## src/rtl/regfile_read_arbiter.sv

```systemverilog
// Round-robin arbiter sharing one register-file read port among four
// requesters, with bounded lock bursts and a one-stage read-data pipeline.
//
// Ports:
//   clk, reset      : clock, async active-high reset
//   req[3:0]        : per-requester read request
//   lock[3:0]       : per-requester burst request (qualified by req)
//   addr            : packed read addresses, requester i at [i*AW +: AW]
//   gnt[3:0]        : registered one-hot grant
//   sel[1:0]        : binary index of the granted requester
//   rd_addr         : registered address to the register file
//   rd_data         : combinational read data for rd_addr
//   rdata           : captured read word
//   rvalid[3:0]     : one-hot pulse marking the owner of rdata
module regfile_read_arbiter #(
  parameter int DATA_WIDTH = 64,
  parameter int ADDR_WIDTH = 5,
  parameter int BURST_MAX  = 4
) (
  input  logic                    clk,
  input  logic                    reset,
  input  logic [3:0]              req,
  input  logic [3:0]              lock,
  input  logic [4*ADDR_WIDTH-1:0] addr,
  output logic [3:0]              gnt,
  output logic [1:0]              sel,
  output logic [ADDR_WIDTH-1:0]   rd_addr,
  input  logic [DATA_WIDTH-1:0]   rd_data,
  output logic [DATA_WIDTH-1:0]   rdata,
  output logic [3:0]              rvalid
);

  typedef enum logic {
    IDLE,
    GRANT
  } state_t;

  localparam logic [3:0] BCAP = 4'(BURST_MAX - 1);

  state_t                  r_state;
  state_t                  w_state_nxt;
  logic [3:0]              r_gnt;
  logic [1:0]              r_sel;
  logic [ADDR_WIDTH-1:0]   r_rd_addr;
  logic [DATA_WIDTH-1:0]   r_rdata;
  logic [3:0]              r_rvalid;
  logic [1:0]              r_ptr;
  logic [3:0]              r_bcnt;
  logic                    r_locked;

  logic                    w_cont;
  logic                    w_rr_hit;
  logic [1:0]              w_rr_idx;
  logic [1:0]              w_idx;
  logic [1:0]              w_win;
  logic [3:0]              w_gnt_nxt;
  logic [3:0]              w_bcnt_nxt;
  logic                    w_locked_nxt;

  always_comb begin
    w_cont       = 1'b0;
    w_rr_hit     = 1'b0;
    w_rr_idx     = 2'd0;
    w_idx        = 2'd0;
    w_win        = 2'd0;
    w_gnt_nxt    = 4'b0000;
    w_bcnt_nxt   = 4'd0;
    w_locked_nxt = 1'b0;
    w_state_nxt  = IDLE;

    // Burst continues only if the owner won with lock and still holds it.
    w_cont = (r_state == GRANT) && r_locked &&
             req[r_sel] && lock[r_sel] &&
             (r_bcnt < BCAP);

    // Descending scan so the offset closest to ptr is written last.
    for (int k = 3; k >= 0; k--) begin
      w_idx = r_ptr + 2'(k);
      if (req[w_idx]) begin
        w_rr_hit = 1'b1;
        w_rr_idx = w_idx;
      end
    end

    w_win = w_cont ? r_sel : w_rr_idx;

    if (|req) begin
      w_state_nxt  = GRANT;
      w_gnt_nxt    = 4'b0001 << w_win;
      w_bcnt_nxt   = w_cont ? r_bcnt + 4'd1 : 4'd0;
      w_locked_nxt = lock[w_win];
    end
  end

  always_ff @(posedge clk or posedge reset) begin
    if (reset) begin
      r_state   <= IDLE;
      r_gnt     <= 4'b0000;
      r_sel     <= 2'd0;
      r_rd_addr <= '0;
      r_rdata   <= '0;
      r_rvalid  <= 4'b0000;
      r_ptr     <= 2'd0;
      r_bcnt    <= 4'd0;
      r_locked  <= 1'b0;
    end else begin
      r_state  <= w_state_nxt;
      r_gnt    <= w_gnt_nxt;
      r_bcnt   <= w_bcnt_nxt;
      r_locked <= w_locked_nxt;
      r_rdata  <= rd_data;
      r_rvalid <= r_gnt;
      if (w_state_nxt == GRANT) begin
        r_sel     <= w_win;
        r_ptr     <= w_win + 2'd1;
        r_rd_addr <= addr[int'(w_win)*ADDR_WIDTH +: ADDR_WIDTH];
      end
    end
  end

  // w_rr_hit is implied by |req; kept for readability of the scan.
  logic w_unused;
  assign w_unused = w_rr_hit;

  assign gnt     = r_gnt;
  assign sel     = r_sel;
  assign rd_addr = r_rd_addr;
  assign rdata   = r_rdata;
  assign rvalid  = r_rvalid;

endmodule

```

## config.mk

```make
export PLATFORM = asap7
export DESIGN_NAME = regfile_read_arbiter
export DESIGN_NICKNAME = d
export VERILOG_FILES = /design/src/rtl/regfile_read_arbiter.sv
export SDC_FILE = /design/constraint.sdc
export NUM_CORES = 1
export LEC_CHECK = 0
export BUFFER_PORTS_ARGS = -buffer_cell BUFx2_ASAP7_75t_R
export CORE_MARGIN = 1
export CORE_UTILIZATION = 48
export CORNER = BC
export DETAILED_ROUTE_END_ITERATION = 6
export PLACE_DENSITY = 0.85
export REMOVE_ABC_BUFFERS = 1
export SYNTH_ARGS = -nofsm -noshare
export SYNTH_HDL_FRONTEND = slang
export SYNTH_SLANG_ARGS = --single-unit
```

## constraint.sdc

```tcl
# times in ps, capacitances in fF
create_clock -name clk -period 427 [get_ports clk]
set_input_delay 21.35 -clock clk [delete_from_list [all_inputs] [get_ports clk]]
set_output_delay 21.35 -clock clk [all_outputs]
set_load 5 [all_outputs]
```

==> metrics.txt, run 1 <==
status finished clean; Syn Std Cell Area 47.0 µm²; min cycle time layout 260 ps; first-pass GRT wire length 2200 µm; max cap viols 0; number of cell rows 36; Leak 35.1 nW; setup slack after layout 167 ps; Root Buffer BUFx2; Residual DRC 0; worst slew pin tran 220 ps; Resized cells post-CTS 0; Final #Nets 825; CTS tree built; Netlist cell types 32; PortBufs 172; crit path DAT 310 ps; Ports 173; Placement Setup Slack 190 ps; Post-CTS Setup Inserts 0; Synth Warn # 1; Core Area 95.5 µm²; Async SR Flop Fraction 1.00; Max Freq 3850 MHz; Fin. Hold Viols 0; total clock sinks 85; Die H 11.9 µm; HPWL after DPL 866 µm; grt total ovfl 0; H-tree depth 3; Pwr per Cell Area 11500 nW/µm²; antenna cells 0; crit share post-route 0.609; GPL Wtd Cong 0.525; WL/cell 2.36 µm; setup TNS 0 ps; WL final 1910 µm; Max Fanout on Critical Path 11; vias in the first global route 4304; crit end category register; Synth Instances 263; Clock Skew 4.16 ps; clock insertion delay at the later pin of the skew report 49 ps; full die area 141 µm²; fin. max-slew vios 0; DRT antenna net count 0; crit path kind reg2reg; worst endpoint required time 477 ps; clock-pin slew on the worst setup and hold paths 38 ps; DRT iter0 DRCs 197; total track usage 0.128; RSZ-0062 raised after global routing no; cts bufs inserted 9; Die X 11.9 µm; top_reg_cell synth DFFASRHQNx1; DR vias/cell 6.30; synthesized flop and latch total 85; post-synthesis sequential area ratio 0.686; share of cells above drive strength 1 0.594; Starting Density 0.492; Slew headroom 0.312; Post-CTS Hold Buffers 122; Detailed Routing Iterations Pass 1 5; Post-Syn Area per Cell 0.179 µm²; final setup violation count 0; largest net degree at the start of global routing 68; Peak VDD IR 0.00392 V; Layout area overhead 73.0%; Startpoint Class register; CTS Buffer Depth 2; final core occ 0.851; vias 5094; worst hold path class in2reg; Worst R2R Setup Slack 167 ps
[kinds of logic (layout without fill, tap and decap cells)]
logic type,Yosys count,in the layout,share of synthesized area
DFF,85,85,0.686
and+or+nand+nor,40,40,0.0822
AOI/OAI and AO/OA,46,46,0.137
other,1,85,0.000931
buffers and inverters,91,480,0.0940
[stage by stage]
stage | cells | hold slack, ps | cell area (µm²) | total power [mW]
2_1_floorplan | 342 | 11.4 | 50.1 | 0.611
3_3_place_gp | 587 | 22.4 | 64.9 | 0.693
3_5_place_dp | 587 | 22.5 | 64.9 | 0.700
4_1_cts | 725 | -30.9 | 75.2 | 0.870
5_1_grt | 808 | -1.75 | 81.3 | 0.947
6_report | 808 | 0.178 | 81.3 | 0.932
[sequential cells by signal, indices dropped and copies added, names as in the netlist]
signal / flops
sel: 2
r_state: 1
r_locked: 1
rdata: 64
gnt: 4
r_bcnt: 2
rvalid: 4
r_ptr: 2
rd_addr: 5
[cell usage after synthesis (2+ instances only)]
cell         number  share of area
DFFASRHQNx1      85           0.69
INVx1            84          0.078
AND2x2           14          0.026
AND3x1            8          0.015
AO21x1            8          0.015
AO221x1           5          0.016
OA211x2           5          0.012
AND4x2            4         0.0099
AO22x1            4          0.011
AO31x2            4          0.020
NOR2x1            4         0.0074
OA21x2            4         0.0087
OR3x1             4         0.0074
OA22x2            3         0.0093
OA31x2            3          0.014
AO221x2           2         0.0068
AOI21x1           2         0.0050
AOI221x1          2         0.0087
BUFx3             2         0.0037
BUFx6f            2         0.0062
NOR3x1            2         0.0068
OAI21x1           2         0.0050
[area by class of cell]
type / instances / area [µm²]
tie: 85 / 3.72
clock inverter: 6 / 0.758
clock buffer: 10 / 0.729
fill: 269 / 14.2
multi-input combinational: 86 / 10.3
tap: 72 / 2.10
inverter: 86 / 3.89
sequential: 85 / 32.2
timing repair buffer: 378 / 27.6
[worst paths after layout]
| check | from | cells past startpoint | end |
|---|---|---|---|
| max | sel[1] | 8 | rd_addr[1] |
| min | rd_data[16] | 4 | rdata[16] |
| max reg2reg | sel[1] | 8 | rd_addr[1] |
| min reg2reg | gnt[0] | 1 | rvalid[0] |
| max in group asynchronous | reset | 3 | rvalid[3] |
| min in group asynchronous | reset | 2 | rdata[22] |
[routing by layer]
metal | vias to the layer above | part of all wire | GRT usage | wire length (µm)
M4 | 118 | 0.21 | 0.0564 | 406
M1 | 1664 | - | - | -
M3 | 780 | 0.49 | 0.285 | 939
M5 | 0 | 0.055 | 0.0467 | 106
M6 | 0 | 0 | 0 | 0
M2 | 2532 | 0.24 | 0.241 | 457
M7 | - | 0 | 0 | 0
[placed cells by master (no fill, tap or decap), types with 4 or more instances in the layout]
master       count
BUFx2          387
DFFASRHQNx1     85
TIEHIx1         85
INVx1           83
AND2x2          14
AND3x1           8
AO21x1           8
AO221x1          5
OA211x2          5
NOR2x1           4
AO22x1           4
OR3x1            4
OA21x2           4
AND4x2           4
AO31x2           4
[power by group]
part,total (mW),leakage (nW),switching (mW),internal [mW]
combinational,0.429,24.2,0.239,0.190
sequential,0.343,10.0,0.0357,0.308
clock,0.160,0.855,0.117,0.0423
total,0.932,35.1,0.392,0.540
[critical path: stages (launching register included)]
cell and delay [ps]:
DFFASRHQNx1 75, INVx8 16, AOI221x1 16, OR3x1 51
AO31x2 24, AO22x1 19, BUFx2 14, AO221x2 25
BUFx2 14
No activity file was read; power rests on OpenSTA's default activity.
==> inputs of run 2 (changes only) <==
Clock period 427 ps to 240 ps, I/O delays scaled along.
==> run 2 against run 1 <==
  * The flow now finishes with violations (hold timing, setup timing)
  * Clock power increased by 81%
  * Power increased by 84%
  * Largest power group unchanged
  * Fmax increased by 6.1%
  * Combinational power increased by 93%
  * Highest routed layer is now M6
==> metrics.txt, run 2 (synthesis gave the netlist of run 1 again) <==
fin. max-slew vios 0 (unchanged); Leak 38.3 nW (+9.3%); total power 1.72 mW (+84%); WL/cell 2.54 µm (+7.5%); Die H 11.9 µm (unchanged); top layer in use M6; DRT M2 WL 541 µm (+18%); max cap viols 0 (unchanged); worst hold path class in2reg; crit path kind reg2reg; first-pass GRT wire length 2230 µm (+1.3%); Clock Skew 4.86 ps (+0.704 ps); DR vias/cell 6.47 (+2.6%); worst hold endpoint rd_addr[1]; GPL Wtd Cong 0.542 (+3.3%); Worst R2R End rd_addr[0]; Die X 11.9 µm (unchanged); final setup violation count 3 (+3); largest net degree at the start of global routing 35 (-49%); cts bufs inserted 9 (unchanged); DRT antenna net count 0 (unchanged); Core Area 95.5 µm² (unchanged); Peak VDD IR 0.00686 V (+75%); Max Fanout on Critical Path 10 (-1); Ports 173 (unchanged); Layout area overhead 84.2%; Fin. Hold Viols 5 (+5); DRT iter0 DRCs 238 (+21%); hold slack -7.92 ps (-8.10 ps); setup slack after layout -5.21 ps (-172 ps); PortBufs 172 (unchanged); vias 5678 (+11%); WL final 2230 µm (+17%); Final Cell Area 86.5 µm² (+6.5%); Min-Delay Startpoint addr[11]; total clock sinks 85 (unchanged); HPWL after DPL 864 µm (-0.20%); Resized cells post-CTS 0 (unchanged); CTS tree built; worst slew pin tran 110 ps (-110 ps); total track usage 0.130 (+0.00119); clock-pin slew on the worst setup and hold paths 31 ps (-7 ps); antenna cells 0 (unchanged); Slew headroom 0.656 (+0.345); fillers 239 (-11%); Pwr per Cell Area 19800 nW/µm² (+73%); crit end category register; H-tree depth 3 (unchanged); Reg2Reg Depth 6 (-2); leading cell type in the layout, fill and taps excluded BUFx2; post-place instance area 65.3 µm² (+0.63%); Worst Hold Path Cells 3 (-1); number of cell rows 36 (unchanged); WL M3 1030 µm (+9.5%); full die area 141 µm² (unchanged); worst endpoint required time 277 ps (-200 ps); crit share post-route 1.02 (+0.413); failing checks hold timing, setup timing; Residual DRC 0 (unchanged); final core occ 0.906 (+0.0549); status complete, but fails checks; Root Buffer BUFx2; Starting Density 0.492 (unchanged); crit path DAT 282 ps (-27 ps); vias in the first global route 4228 (-1.8%); Detailed Routing Iterations Pass 1 4 (-1); Largest register FFs 64 (unchanged); M4 Wirelength 530 µm (+31%); Max Freq 4080 MHz (+6.1%); most frequent cells in the layout BUFx2 (451), DFFASRHQNx1 (85), TIEHIx1 (85); Worst R2R Setup Slack -5 ps (-172 ps); Startpoint Class register; grt total ovfl 0 (unchanged); Final #Nets 895 (+8.5%); min cycle time layout 245 ps (-14.9 ps); CTS Buffer Depth 2 (unchanged); share of cells above drive strength 1 0.629 (+0.0353); r2r startpoint sel[0]; clock insertion delay at the later pin of the skew report 50 ps (about the same)
-- run 2: changes by cell type in the layout (fill, tap and decap cells not counted) --
cell    delta
BUFx2     +64
BUFx6f     +1
BUFx3      +5
-- run 2: area by class of cell --
type | instances | area, µm² | share of cell area
Timing Repair Buffer | 448 | 32.8 | 0.379
Sequential cell | 85 | 32.2 | 0.372
Multi-Input combinational cell | 86 | 10.3 | 0.119
Inverter | 86 | 3.89 | 0.0450
Tie cell | 85 | 3.72 | 0.0430
Tap cell | 72 | 2.10 | 0.0243
Clock inverter | 6 | 0.758 | 0.00876
Clock buffer | 10 | 0.729 | 0.00842
-- run 2: critical path, stage by stage, from the launching register on --
cell         delay, ps
DFFASRHQNx1         58
AND2x2              24
AO221x1             28
OA211x2             43
OAI21x1             30
OA31x2              28
OA22x2              17
-- run 2: metal layers --
| layer | vias up | GRT usage |
|---|---|---|
| M7 | - | 0 |
| M6 | 0 | 0 |
| M5 | 8 | 0.0479 |
| M4 | 141 | 0.0515 |
| M3 | 977 | 0.275 |
| M2 | 2748 | 0.264 |
| M1 | 1804 | - |
-- run 2: where the power goes --
part	internal, mW	switching, mW
Sequential	0.546	0.0550
Clock	0.0755	0.214
Combinational	0.363	0.463
-- run 2: worst max path at each step --
stage	from	slack, ps	endpoint	cells past startpoint
after global placement	sel[0]	12	rd_addr[4]	6
after global routing	sel[0]	-6	rd_addr[0]	6
after detailed placement	sel[0]	5	rd_addr[0]	6
after floorplan	sel[1]	12	rd_addr[0]	6
final	sel[0]	-5	rd_addr[0]	6
after CTS	sel[0]	3	rd_addr[2]	6
-- run 2: per-stage QoR --
| step | worst slack (ps) | hold WS (ps) | setup TNS, ps | cells |
|---|---|---|---|---|
| 2_1_floorplan | 12.1 | 2.03 | 0 | 342 |
| 3_3_place_gp | 12.2 | 13.1 | 0 | 591 |
| 3_5_place_dp | 5.02 | 13.1 | 0 | 591 |
| 4_1_cts | 2.94 | -40.9 | 0 | 730 |
| 5_1_grt | -6.39 | -10.5 | -14.7 | 878 |
| 6_report | -5.21 | -7.92 | -12.6 | 878 |
-- run 2: what timing repair did --
item | 4_1_cts | 5_1_grt
hold buffers | 122 | 147
hold endpoints to repair | 101 | 101
setup endpoints to repair | 2 | 3
pin swaps | 0 | 1
setup buffers | 1 | 1
==> inputs of run 3 (changes only) <==
Settings changed: HOLD_SLACK_MARGIN set to 6.0.
==> run 3 against run 2 <==
  * The run still ends with hold timing, setup timing unresolved
  * Fmax down 2.2%
  * Core utilization stayed put
  * Sequential share of layout area unchanged
  * Power increased by 0.52%
  * Sequential power about the same
  * Die area unchanged
  * Global-route usage stayed put
  * Routed wire length is 0.18% higher
  * Non-clock buffer count unchanged
  * Clock power about the same
  * Clock skew rose by 0.25 ps
  * Largest cell class unchanged
  * Largest power group unchanged
==> metrics.txt, run 3 (synthesis gave the netlist of run 1 again) <==
final setup violation count 4 (+1); Leak 38.3 nW (unchanged); clock insertion delay at the later pin of the skew report 51 ps (about the same); HPWL after DPL 864 µm (unchanged); CTS Buffer Depth 2 (unchanged); Placement Setup Slack 5.02 ps (unchanged); number of cell rows 36 (unchanged); largest net degree at the start of global routing 35 (unchanged); grt total ovfl 0 (unchanged); DRT antenna net count 0 (unchanged); Clock Skew 5.11 ps (+0.254 ps); fin. max-slew vios 0 (unchanged); setup TNS -32.5 ps (-20.0 ps); PortBufs 172 (unchanged); fillers 229 (-4.2%); Peak VDD IR 0.00653 V (-4.8%); CTS tree built; Die H 11.9 µm (unchanged); Detailed Routing Iterations Pass 1 7 (+3); clock-pin slew on the worst setup and hold paths 36 ps (+5 ps); failing checks hold timing, setup timing; GPL Wtd Cong 0.542 (unchanged); worst slew pin tran 86.3 ps (-23.8 ps); total clock sinks 85 (unchanged); WL/cell 2.55 µm (+0.18%); H-tree depth 3 (unchanged); multi-input logic area 10.3 µm² (unchanged); worst hold path class in2reg; worst endpoint required time 277 ps (about the same); register area 32.2 µm² (unchanged); WL final 2240 µm (+0.18%); share of cells above drive strength 1 0.629 (unchanged); Final #Nets 895 (unchanged); vias in the first global route 4228 (unchanged); total track usage 0.130 (unchanged); Residual DRC 0 (unchanged); cts bufs inserted 9 (unchanged); status complete, but fails checks; Die X 11.9 µm (unchanged); Resized cells post-CTS 0 (unchanged); hold slack -19.2 ps (-11.3 ps); crit path DAT 288 ps (+6 ps); Starting Density 0.492 (unchanged); Slew headroom 0.730 (+0.0743); DR vias/cell 6.48 (+0.19%); Ports 173 (unchanged); antenna cells 0 (unchanged); most frequent cells in the layout BUFx2 (451), DFFASRHQNx1 (85), TIEHIx1 (85); Fin. Hold Viols 24 (+19); crit end category register; crit share post-route 1.04 (+0.0228); setup slack after layout -10.7 ps (-5.47 ps); Root Buffer BUFx2; vias 5689 (+0.19%); Max Fanout on Critical Path 10 (unchanged); full die area 141 µm² (unchanged); total power 1.73 mW (+0.52%); Largest register FFs 64 (unchanged); Layout area overhead 84.2% (unchanged); leading cell type in the layout, fill and taps excluded BUFx2; crit path kind reg2reg; max cap viols 0 (unchanged); Core Area 95.5 µm² (unchanged); Cells after DPL 591 (unchanged); Worst R2R Setup Slack -11 ps (-5 ps); Startpoint Class register; min cycle time layout 251 ps (+5.47 ps); DRT iter0 DRCs 229 (-3.8%); Pwr per Cell Area 19900 nW/µm² (+0.52%); first-pass GRT wire length 2230 µm (unchanged); non-filler cells in the finished layout 878 (unchanged); Max Freq 3990 MHz (-2.2%)
-- run 3: layer usage --
metal | up-vias | global-route usage | wire length, µm
M7 | - | 0 | 0
M6 | 0 | 0 | 0
M5 | 2 | 0.0479 | 118
M4 | 142 | 0.0515 | 544
M3 | 1007 | 0.275 | 1040
M2 | 2734 | 0.264 | 527
M1 | 1804 | - | -
-- run 3: power by group --
| group | total, mW | internal [mW] | switching, mW |
|---|---|---|---|
| Clock | 0.291 | 0.0759 | 0.215 |
| Combinational | 0.832 | 0.363 | 0.469 |
| Sequential | 0.602 | 0.546 | 0.0563 |
| Total | 1.73 | 0.986 | 0.740 |
-- run 3: final timing paths --
check / start / to / cells past startpoint
setup / recovery: sel[0] / rd_addr[2] / 6
hold / removal: rd_data[53] / rdata[53] / 3
setup reg to reg: sel[0] / rd_addr[2] / 6
hold reg to reg: gnt[0] / rvalid[0] / 1
max in group asynchronous: reset / rdata[3] / 6
min in group asynchronous: reset / rdata[11] / 5
-- run 3: repair_timing --
item                                    in CTS  in global routing
pin swaps                                    0                  1
endpoints found under the hold margin      103                103
hold buffers                               122                147
endpoints found under the setup margin       2                  3
setup buffers                                1                  1
-- run 3: final cells by class --
cell class	instances	share of cell area
clock inverters	6	0.00876
well taps	72	0.0243
tie cells	85	0.0430
repair buffers	448	0.379
flip-flops and latches	85	0.372
multi-input cells	86	0.119
clock buffers	10	0.00842
inverters	86	0.0450
-- run 3: per-stage QoR --
stage	area [µm²]	utilization
after floorplan	50.1	-
after global placement	65.3	0.683
after detailed placement	65.3	0.683
after CTS	75.7	0.793
after global routing	86.5	0.906
final	86.5	0.906
-- run 3: worst max-delay path, stage by stage (launching register included) --
cell	delay, ps
DFFASRHQNx1	59
AND2x2	25
AO32x1	32
OA211x2	40
OAI21x1	30
OA31x2	29
OA22x2	17
